$ cat config.mk
export PLATFORM = asap7
export DESIGN_NAME = turbo_block_interleaver
export DESIGN_NICKNAME = d
export VERILOG_FILES = /design/src/rtl/turbo_block_interleaver.sv
export SDC_FILE = /design/constraint.sdc
export NUM_CORES = 1
export LEC_CHECK = 0
export ABC_AREA = 1
export BUFFER_PORTS_ARGS = -buffer_cell BUFx2_ASAP7_75t_R
export CAP_MARGIN = 10
export CORE_MARGIN = 1.5
export CORE_UTILIZATION = 67
export CORNER = BC
export DETAILED_ROUTE_END_ITERATION = 6
export PLACE_DENSITY_LB_ADDON = 0.1
export SLEW_MARGIN = 40
export SYNTH_ARGS = -nofsm -noshare
export SYNTH_HDL_FRONTEND = slang
export SYNTH_SLANG_ARGS = --single-unit
$ cat constraint.sdc
# times in ps, capacitances in fF
create_clock -name clk -period 380 [get_ports clk]
set_clock_uncertainty 10 [all_clocks]
set_input_delay 0 -clock clk [delete_from_list [all_inputs] [get_ports clk]]
set_output_delay 0 -clock clk [all_outputs]
set_load 1 [all_outputs]
$ cat src/rtl/turbo_block_interleaver.sv
// Frame interleaver/deinterleaver: buffers N soft values, replays them QPP-permuted.
// Optional framing check on in_last is enabled by defining TURBO_INTLV_LAST_CHECK_EN.
module turbo_block_interleaver #(
    parameter int N      = 10,
    parameter int W      = 8,
    parameter int F1     = 1,
    parameter int F2     = 0,
    parameter int OFFSET = 1
) (
    input  logic         clk,
    input  logic         rst,
    input  logic         mode,
    input  logic         in_valid,
    output logic         in_ready,
    input  logic [W-1:0] in_data,
    input  logic         in_last,
    output logic         out_valid,
    input  logic         out_ready,
    output logic [W-1:0] out_data,
    output logic         out_last,
    output logic         frame_err
);

    localparam int CW = (N > 1) ? $clog2(N) : 1;
    localparam logic [CW:0]   N_EXT    = (CW+1)'(N);
    localparam logic [CW-1:0] PI0      = CW'(OFFSET % N);
    localparam logic [CW-1:0] G0       = CW'((F1 + F2) % N);
    localparam logic [CW-1:0] D        = CW'((2 * F2) % N);
    localparam logic [CW-1:0] LAST_IDX = CW'(N - 1);

    typedef enum logic {FILL, DRAIN} state_t;

    state_t        state_q, state_d;
    logic [CW-1:0] cnt_q, cnt_d;
    logic [CW-1:0] pi_q, pi_d;
    logic [CW-1:0] g_q, g_d;
    logic          mode_q, mode_d;
    logic [W-1:0]  mem_q [N];

    logic          wr_en;
    logic [CW-1:0] wr_addr;
    logic [CW-1:0] rd_addr;
    logic          advance;
    logic          restart;

    // Both operands are already reduced mod N, so one conditional subtract suffices.
    function automatic logic [CW-1:0] mod_add(input logic [CW-1:0] a, input logic [CW-1:0] b);
        logic [CW:0] s;
        s = {1'b0, a} + {1'b0, b};
        if (s >= N_EXT) s = s - N_EXT;
        return s[CW-1:0];
    endfunction

`ifdef TURBO_INTLV_LAST_CHECK_EN
    logic frame_err_q, frame_err_d;
`else
    logic unused_in_last;
    assign unused_in_last = in_last;
`endif

    always_comb begin
        state_d = state_q;
        cnt_d   = cnt_q;
        mode_d  = mode_q;
        wr_en   = 1'b0;
        wr_addr = cnt_q;
        advance = 1'b0;
        restart = 1'b0;
`ifdef TURBO_INTLV_LAST_CHECK_EN
        frame_err_d = 1'b0;
`endif
        case (state_q)
            FILL: begin
                if (in_valid) begin
                    // Beat 0 uses the live mode input since mode_q is only being loaded now.
                    wr_en   = 1'b1;
                    wr_addr = (((cnt_q == '0) ? mode : mode_q)) ? pi_q : cnt_q;
                    if (cnt_q == '0) mode_d = mode;
                    if (cnt_q == LAST_IDX) begin
                        state_d = DRAIN;
                        cnt_d   = '0;
                        restart = 1'b1;
`ifdef TURBO_INTLV_LAST_CHECK_EN
                        frame_err_d = !in_last;
`endif
                    end else begin
                        cnt_d   = cnt_q + 1'b1;
                        advance = 1'b1;
`ifdef TURBO_INTLV_LAST_CHECK_EN
                        if (in_last) begin
                            frame_err_d = 1'b1;
                            wr_en       = 1'b0;
                            cnt_d       = '0;
                            advance     = 1'b0;
                            restart     = 1'b1;
                        end
`endif
                    end
                end
            end
            DRAIN: begin
                if (out_ready) begin
                    if (cnt_q == LAST_IDX) begin
                        state_d = FILL;
                        cnt_d   = '0;
                        restart = 1'b1;
                    end else begin
                        cnt_d   = cnt_q + 1'b1;
                        advance = 1'b1;
                    end
                end
            end
            default: state_d = FILL;
        endcase

        pi_d = pi_q;
        g_d  = g_q;
        if (restart) begin
            pi_d = PI0;
            g_d  = G0;
        end else if (advance) begin
            pi_d = mod_add(pi_q, g_q);
            g_d  = mod_add(g_q, D);
        end

        rd_addr   = mode_q ? cnt_q : pi_q;
        in_ready  = (state_q == FILL);
        out_valid = (state_q == DRAIN);
        out_data  = out_valid ? mem_q[rd_addr] : '0;
        out_last  = out_valid && (cnt_q == LAST_IDX);
`ifdef TURBO_INTLV_LAST_CHECK_EN
        frame_err = frame_err_q;
`else
        frame_err = 1'b0;
`endif
    end

    always_ff @(posedge clk or posedge rst) begin
        if (rst) begin
            state_q <= FILL;
            cnt_q   <= '0;
            pi_q    <= PI0;
            g_q     <= G0;
            mode_q  <= 1'b0;
`ifdef TURBO_INTLV_LAST_CHECK_EN
            frame_err_q <= 1'b0;
`endif
        end else begin
            state_q <= state_d;
            cnt_q   <= cnt_d;
            pi_q    <= pi_d;
            g_q     <= g_d;
            mode_q  <= mode_d;
`ifdef TURBO_INTLV_LAST_CHECK_EN
            frame_err_q <= frame_err_d;
`endif
        end
    end

    // Frame buffer carries no reset; it is always fully rewritten before being read.
    always_ff @(posedge clk) begin
        if (wr_en) mem_q[wr_addr] <= in_data;
    end

endmodule

==> results.yml, run 1 <==
finish:
  multi_input_area_um2: 53.84
  final_area_um2: 98.39
  final_cell_mix: "NAND2x1, OAI21x1, INVx1, NAND3x1, DFFHQNx1"
  layout.cells.most_common: "NAND2x1"
  syn_to_final_growth_pct: 6.436
  num_antenna_cells: 0
  drive_gt1_share_pct: 19.26
  fill_cells: 697
  fin_nets: 790
  seqCellArea_um2: 28.64
logic_synthesis:
  synth_cell_types: 33
  synth_warnings: 1
  synth_seq_cells: 94
  synthTopCellsByArea: "DFFHQNx1, OAI21x1, NAND3x1"
  synth_area_per_cell_um2: 0.1273
  synth_area_leader_cell: "DFFHQNx1"
  yosysSeqAreaShare_pct: 30.98
  syn_area_um2: 92.44
  syn_inst: 726
  synth.top_cell.area_share_pct: 25.24
placed_design:
  dpl.hpwl_um: 1208
  gp_congestion: 0.5500
  port_buffers: 23
  place_area_um2: 94.10
cts:
  cts_setup_buffers: 0
  postCtsResizedCells: 0
  clock_latency_ps: 49
  root_buffer: "BUFx4"
  clockBufferDepth: 2
  cts_sinks: 94
  clk_pin_slew_ps: 22
  cts_tree: "done"
  cts_buffers: 9
  cts.htree.levels: 3
timing:
  tightest_slew_ps: 137.7
  rsz0062_at_grt: "false"
  fin_tns_setup_ps: 0
  max_freq_mhz: 3130
  max_slew_margin_pct: 56.96
  layout_min_cycle_time_ps: 319.5
  fin_crit_sh_pct: 84.07
  finalHoldViolCount: 0
  slew_viol_final: 0
  setup_viol: 0
floorplan:
  rows: 43
  die_width_um: 14.75
  num_io_pins: 26
  initial_core_util_pct: 67.95
  fp.coreArea_um2: 136.0
  floorplan.die_area_um2: 217.4
  die_y_um: 14.75
power_and_ir_drop:
  clockPowerShare_pct: 9.5
  p_seq_share_pct: 28.7
  powerDensity_nw_per_um2: 26090
  fin_total_pwr_mw: 2.567
  intPower_mw: 1.296
  netSwitchingFraction_pct: 49.51
  p_sw_mw: 1.271
  ir_worst_vdd_mv: 12.02
  combPwrFrac_pct: 61.8
  power.leakage_nw: 57.13
route:
  routed_wl_um: 1746
  wl_m3_um: 868
  post_drt_wl_per_cell_um: 2.018
  m4_length_um: 166
  drc: 0
  via_per_inst: 7.160
  ant_nets: 0
  m2Wirelength_um: 678
  drt_iter0_markers: 147
  first_pass_iters: 4
  vias: 6193
grt:
  grt_usage_pct: 10.34
  grt_pass1_wl_um: 2851
  grt_max_degree: 30
  grt_overflow: 0
  first_global_vias: 5848
worst_hold_path:
  hp-start: "in_data[5]"
  hold_path_end: "mem_q[8][5]"
  hold_class: "primary input to flip-flop"
  whs_path_depth: 5
setup_path:
  r2r-start: "cnt_q[2]"
  reg2reg_setup_slack_ps: 62
  worst-path-max-fanout: 24
  r2r-end: "mem_q[9][1]"
  required_ps: 370
  worst-setup-path-type: "flip-flop to primary output"
  critPathLaunchType: "flip-flop"
  r2r_cells: 10
  cp.arrival_ps: 309
  crit_path_end_kind: "primary output"
outcome:
  status: "complete, no violations"
flow_run:
  cap_violations: 0
-- worst max-delay path by stage --
| stage | start | end |
|---|---|---|
| 3_5_place_dp | cnt_q[2] | mem_q[1][6] |
| 2_1_floorplan | cnt_q[2] | mem_q[2][7] |
| 5_1_grt | mode_q | out_data[1] |
| 4_1_cts | pi_q[0] | out_data[1] |
| 6_report | mode_q | out_data[1] |
| 3_3_place_gp | cnt_q[2] | mem_q[1][6] |
-- critical path, cell delays in order (launching register included) --
cell and delay (ps):
DFFASRHQNx1 49, BUFx3 23, NAND2x1 15, OAI21x1 11
INVx1 58, OA21x2 30, OAI21x1 9, AOI21x1 12
OAI21x1 12, AOI21x1 14, BUFx2 16
-- kinds of logic (layout without fill, tap and decap cells) --
family	after synthesis	in the layout	synth area share, %
compound gates	209	209	24.92
xor+xnor	8	8	1.388
fa+ha+maj	2	2	0.4416
buf+inv	162	202	10.68
flops	94	94	30.98
other cells	2	15	0.09464
simple gates	249	249	31.50
-- flip-flops by register name, summed over array words and instances (netlist names) --
register,cells
out_valid,1
g_q,4
mode_q,1
cnt_q,4
pi_q,4
mem_q,80
-- power groups by stage --
stage / sequential (mW) / clock [mW] / combinational, mW
floorplan: 0.740 / 0 / 1.45
global placement: 0.752 / 0 / 1.55
detailed placement: 0.754 / 0 / 1.57
CTS: 0.737 / 0.244 / 1.59
global route: 0.745 / 0.254 / 1.65
finish: 0.736 / 0.244 / 1.59
-- cell usage after synthesis (all sizes together) --
| cell type | number |
|---|---|
| AND2 | 8 |
| AND3 | 3 |
| AND4 | 1 |
| AO21 | 40 |
| AO22 | 2 |
| AO32 | 1 |
| AOI21 | 26 |
| AOI22 | 1 |
| BUF | 51 |
| DFFASRHQN | 14 |
| DFFHQN | 80 |
| FA | 2 |
| INV | 111 |
| NAND2 | 137 |
| NAND3 | 83 |
| NOR2 | 14 |
| NOR3 | 3 |
| OA21 | 20 |
| OA22 | 1 |
| OAI21 | 117 |
| OAI22 | 1 |
| TIEHI | 1 |
| TIELO | 1 |
| XOR2 | 8 |
-- final cells by class --
type	instances	area share [%]
flip-flops and latches	94	29.10
multi-input cells	468	54.73
tie cells	15	0.6669
repair buffers	75	6.017
inverters	111	5.024
clock inverters	2	0.1482
well taps	86	2.549
clock buffers	14	1.763
-- routing by layer --
metal / up-vias / track usage (%)
M6: 0 / 0
M5: 2 / 2.607
M2: 3444 / 24.39
M1: 2401 / -
M4: 25 / 2.215
M3: 321 / 20.98
M7: - / 0
-- what timing repair did --
item                                   in CTS  in global routing
endpoints found under the hold margin     104                  2
setup endpoints to repair                   0                  0
hold buffers                               31                  2
-- per-stage QoR --
stage / hold slack [ps] / std cells / util (%) / setup WS [ps]
CTS: 0.01861 / 863 / 72.21 / 63.99
detailed placement: -1.375 / 816 / 69.17 / 69.93
finish: 1.245 / 865 / 72.32 / 60.53
floorplan: -14.94 / 739 / - / 104.8
global placement: -1.587 / 816 / 69.17 / 74.66
global route: 0.5844 / 865 / 72.32 / 49.82
No activity file was read; power rests on OpenSTA's default activity.
==> run 2: changes to the inputs <==
Settings changed: ABC_AREA 1 to 0, CORE_UTILIZATION 67 to 56.
Clock period 380 ps to 285 ps, I/O delays scaled along.
==> run 2 against run 1 <==
Compared with the run above: die area is 1.5% lower; non-clock buffer count is 49 higher; area after synthesis is 18% lower; sequential share of layout area is 3.2 points higher; critical path depth is 1 lower; combinational power is 40% higher; worst hold slack better by 4.7 ps; global-route usage hardly changed; total power is 42% higher; critical endpoint is now out_data[7]; largest cell class unchanged.
==> results.yml, run 2 <==
logic_synthesis:
  synth_cell_types: 35
  ys_top_cells_by_count: "INVx1, AO21x1, DFFHQNx1"
  syn_inst: 633
  syn_area_um2: 75.76
  synth_seq_cells: 94
  synth_area_leader_cell: "DFFHQNx1"
  yosysMostFrequentCell: "INVx1"
  synth_area_per_cell_um2: 0.1197
  yosysSeqAreaShare_pct: 37.80
  synth.top_cell.area_share_pct: 30.79
  synthTopCellsByArea: "DFFHQNx1, AO21x1, AND3x1"
  synth_warnings: 1
  async_reset_ff_share_pct: 14.89
  synth_ff_type: "DFFHQNx1"
grt:
  grt_overflow: 0
  grt-busiest-layer: "M2"
  grt_use_m4_pct: 2.094
  grt_usage_pct: 10.33
  grt_max_degree: 19
  grtUsagem2_pct: 25.33
  grt_pass1_wl_um: 2769
  grt.m3_usage_pct: 20.20
  first_global_vias: 5382
finish:
  syn_to_final_growth_pct: 17.09
  fin_nets: 746
  num_antenna_cells: 0
  largest_register_ffs: 80
  layout.cells.most_common: "INVx1"
  drive_gt1_share_pct: 34.69
  final_area_um2: 88.70
  regMostFlops: "mem_q"
  final_cell_mix: "INVx1, AO21x1, DFFHQNx1, AND3x1, BUFx2"
cts:
  clk_pin_slew_ps: 23
  clockBufferDepth: 2
  cts_tree: "done"
  cts_buffers: 9
  cts_sinks: 94
  root_buffer: "BUFx4"
  clock_latency_ps: 51
  cts.htree.levels: 3
setup_path:
  worst-path-max-fanout: 5
  r2r_cells: 8
  r2r-start: "out_valid"
  cp.arrival_ps: 275
  critPathLaunchType: "flip-flop"
  path_cells: "BUFx6f, NAND2x2, OAI21x1, BUFx6f, BUFx3, OA211x2, OR3x1, AO32x1, BUFx3"
  cp_num_buf_inv: 4
  cpPeakStageDelay_ps: 56
  worst_path_dominant_cell_family: "buffers and inverters"
  reg2reg_setup_slack_ps: 7
  r2r-end: "mem_q[1][6]"
  cp_slowest_cell: "DFFASRHQNx1"
  required_ps: 275
  crit_path_end_kind: "primary output"
  worst-setup-path-type: "flip-flop to primary output"
timing:
  max_freq_mhz: 3513
  fin_crit_sh_pct: 99.88
  max_slew_margin_pct: 68.51
  layout_min_cycle_time_ps: 284.7
  tightest_slew_ps: 100.8
  finalHoldViolCount: 0
  slew_viol_final: 0
  setup_viol: 0
  rsz0062_at_grt: "true"
route:
  post_drt_wl_per_cell_um: 2.244
  routed_wl_um: 1838
  vias: 6222
  first_pass_iters: 5
  drc: 0
  wl_m3_um: 875
  m2Wirelength_um: 682
  via_per_inst: 7.597
  m4_length_um: 244
  ant_nets: 0
  drt_iter0_markers: 180
worst_hold_path:
  hp-start: "in_data[3]"
  hold_path_end: "mem_q[1][3]"
  whs_path_depth: 6
  hold_class: "primary input to flip-flop"
placed_design:
  dpl.hpwl_um: 1192
  gp_congestion: 0.5670
  place_area_um2: 79.17
  port_buffers: 23
floorplan:
  initial_core_util_pct: 57.54
  num_io_pins: 26
  die_width_um: 14.63
  die_y_um: 14.63
  floorplan.die_area_um2: 214.1
  rows: 42
  fp.coreArea_um2: 131.7
outcome:
  status: "complete, no violations"
power_and_ir_drop:
  power.leakage_nw: 53.77
  fin_total_pwr_mw: 3.653
  powerDensity_nw_per_um2: 41180
  ir_worst_vdd_mv: 12.99
flow_run:
  cap_violations: 0
==> run 2: timing repair <==
item                       in CTS  in global routing
pin swaps                       8                  9
gates cloned                    3                  1
hold buffers                   49                  0
hold endpoints to repair      107                  0
setup buffers                  16                  7
setup endpoints to repair       8                 22
resized for setup              29                  5
==> run 2: how the worst max path moves through the flow <==
stage,from,end,slack (ps),cells after the start
after floorplan,pi_q[0],pi_q[2],1,10
after global placement,out_valid,mem_q[5][2],12,6
after detailed placement,out_valid,mem_q[5][4],8,6
after CTS,mode_q,out_data[1],-0.7,10
after global routing,mode_q,out_data[7],-6,9
final,mode_q,out_data[7],0.3,9
==> run 2: cells by family after synthesis <==
| logic type | synth area share, % |
|---|---|
| AOI/OAI and AO/OA | 27.85 |
| and+or+nand+nor | 21.90 |
| adders and majority gates | 0.8853 |
| DFF | 37.80 |
| other | 0.1155 |
| xor gates and xnor gates | 0.8468 |
| buffers and inverters | 10.60 |
==> run 2: worst reg2reg max path, stage by stage, from the launching register on <==
cell	delay, ps
DFFASRHQNx1	60
NAND2x2	19
OR5x1	48
AO21x1	24
OA211x2	44
BUFx6f	26
AND3x1	18
BUFx2	13
AO21x1	15
==> run 2: power breakdown <==
group	switching [mW]	leakage, nW	internal (mW)
combinational	1.11	37.4	1.11
sequential	0.116	14.2	0.924
clock	0.191	2.13	0.206
==> run 2: layer usage <==
layer  up-vias  share of wire [%]
M5           0                2.0
M7           -                  0
M3         488                 48
M1        2339                  -
M4          34                 13
M2        3361                 37
M6           0                  0
==> run 2: final cells by class <==
class	count	area, um2
Clock inverter	3	0.5395
Clock buffer	13	2.100
Multi-Input combinational cell	391	39.15
Fill cell	709	42.95
Sequential cell	94	28.64
Tap cell	84	2.449
Inverter	95	4.214
Timing Repair Buffer	124	10.96
Tie cell	15	0.6561
==> run 2: per-stage QoR <==
stage | setup TNS, ps | cells | hold WS, ps | worst slack (ps) | util, %
2_1_floorplan | 0 | 646 | -5.065 | 0.9551 | -
4_1_cts | -1.354 | 813 | 3.573 | -0.7197 | 67.10
3_3_place_gp | 0 | 729 | 11.94 | 12.01 | 60.13
6_report | 0 | 819 | 5.902 | 0.3468 | 67.38
5_1_grt | -40.33 | 819 | 5.530 | -6.443 | 67.38
3_5_place_dp | 0 | 729 | 13.72 | 8.271 | 60.13
==> run 3: changes to the inputs <==
Settings changed: CORE_MARGIN 1.5 to 2.5.
==> run 3 against run 2 <==
Compared with the run above: sequential power hardly changed; die area rose by 29%; worst hold slack worse by 2.2 ps; critical path type unchanged; critical endpoint is now out_data[1]; highest routed layer unchanged.
==> results.yml, run 3 (synthesis results as in run 2) <==
outcome:
  status: "complete, no violations"
route:
  first_pass_iters: 4
  m2Wirelength_um: 665
  ant_nets: 0
  vias: 6137
  m4_length_um: 232
  drc: 0
  wl_m3_um: 876
  drt_iter0_markers: 177
  routed_wl_um: 1816
  via_per_inst: 7.558
  post_drt_wl_per_cell_um: 2.236
cts:
  cts.htree.levels: 3
  clockBufferDepth: 2
  root_buffer: "BUFx4"
  cts_tree: "done"
  clock_latency_ps: 49
  cts_buffers: 9
  clk_pin_slew_ps: 20
  cts_sinks: 94
timing:
  fin_crit_sh_pct: 99.58
  fin_ws_ps: 1.209
  slew_viol_final: 0
  fin_tns_setup_ps: 0
  max_slew_margin_pct: 69.32
  setup_viol: 0
  finalHoldViolCount: 0
  max_freq_mhz: 3524
  layout_min_cycle_time_ps: 283.8
  tightest_slew_ps: 98.17
  rsz0062_at_grt: "true"
finish:
  syn_to_final_growth_pct: 15.34
  layout.cells.most_common: "INVx1"
  num_antenna_cells: 0
  fin_util_pct: 66.68
  seqCellArea_um2: 28.64
  fin_nets: 740
  final_cells: 812
  final_cell_mix: "INVx1, AO21x1, DFFHQNx1, AND3x1, BUFx2"
  drive_gt1_share_pct: 33.93
  largest_register_ffs: 80
  multi_input_area_um2: 39.47
  regMostFlops: "mem_q"
  fill_cells: 713
power_and_ir_drop:
  combPwrFrac_pct: 60.2
  ir_worst_vdd_mv: 11.28
  clockPowerShare_pct: 10.4
  fin_total_pwr_mw: 3.542
  power.leakage_nw: 52.45
  p_seq_share_pct: 29.4
  p_sw_mw: 1.383
  intPower_mw: 2.159
  netSwitchingFraction_pct: 39.05
  powerDensity_nw_per_um2: 40540
placed_design:
  pre_cts_ws_ps: 6.251
  dpl.hpwl_um: 1235
  placed_cells: 728
  gp_congestion: 0.5829
  port_buffers: 23
floorplan:
  fp.coreArea_um2: 131.0
  rows: 42
  die_y_um: 16.63
  num_io_pins: 26
  floorplan.die_area_um2: 276.6
  initial_core_util_pct: 57.81
  die_width_um: 16.63
grt:
  first_global_vias: 5332
  grt_max_degree: 23
  grt_overflow: 0
  grt_pass1_wl_um: 2755
  grt_usage_pct: 7.672
setup_path:
  worst-path-max-fanout: 7
  cp.arrival_ps: 274
  r2r-start: "cnt_q[1]"
  worst-setup-path-type: "flip-flop to primary output"
  crit_start: "mode_q"
  required_ps: 275
  crit_path_end: "out_data[1]"
  reg2reg_setup_slack_ps: 8
  critPathLaunchType: "flip-flop"
  r2r-end: "mem_q[5][2]"
  r2r_cells: 9
  crit_path_end_kind: "primary output"
flow_run:
  cap_violations: 0
worst_hold_path:
  hold_class: "primary input to flip-flop"
run 3: critical path, cell delays in order, from the launching register on:
cell         delay (ps)
DFFASRHQNx1          55
BUFx6f               22
OAI21x1              28
BUFx6f               23
NAND2x1               6
OA211x2              26
OR3x1                21
AO32x1               24
BUFx2                15
run 3: timing repair:
action	in CTS	in global routing
pin swaps	1	12
endpoints found under the setup margin	8	19
gates resized for setup	4	19
hold buffers	48	0
cloned	2	4
setup buffers	6	9
endpoints found under the hold margin	106	0
run 3: final cells by class:
cell class              instances  area share (%)
well taps                      84           2.803
clock inverters                 2          0.4505
inverters                      95           4.806
tie cells                      15          0.7509
flip-flops and latches         94           32.77
repair buffers                115           10.93
multi-input cells             394           45.17
clock buffers                  13           2.319
run 3: power by group through the flow:
stage,sequential (mW),combinational (mW),clock [mW]
final,1.04,2.13,0.368
after global routing,1.05,2.21,0.384
after CTS,1.04,2.01,0.370
after detailed placement,1.07,1.92,0
after global placement,1.06,1.91,0
after floorplan,1.04,1.69,0
run 3: how the worst min path moves through the flow:
| stage | start | endpoint | slack (ps) | cells past startpoint |
|---|---|---|---|---|
| 6_report | mode | mode_q | 4 | 6 |
| 3_3_place_gp | rst | out_valid | 12 | 2 |
| 2_1_floorplan | rst | cnt_q[0] | -5 | 1 |
| 3_5_place_dp | rst | out_valid | 13 | 2 |
| 4_1_cts | mode | mode_q | 1 | 6 |
| 5_1_grt | mode | mode_q | 4 | 6 |
run 3: per-stage QoR:
| stage | hold slack, ps | instance area, um2 |
|---|---|---|
| final | 3.717 | 87.38 |
| after global routing | 3.695 | 87.38 |
| after CTS | 1.244 | 85.79 |
| after detailed placement | 12.94 | 79.02 |
| after global placement | 12.00 | 79.02 |
| after floorplan | -5.065 | 76.47 |
run 3: layer usage:
layer	vias to the layer above	global-route usage (%)	part of all wire, %
M1	2332	-	-
M2	3301	18.08	37
M3	457	14.83	48
M4	47	2.150	13
M5	0	2.126	2.3
M6	0	0	0
M7	-	0	0
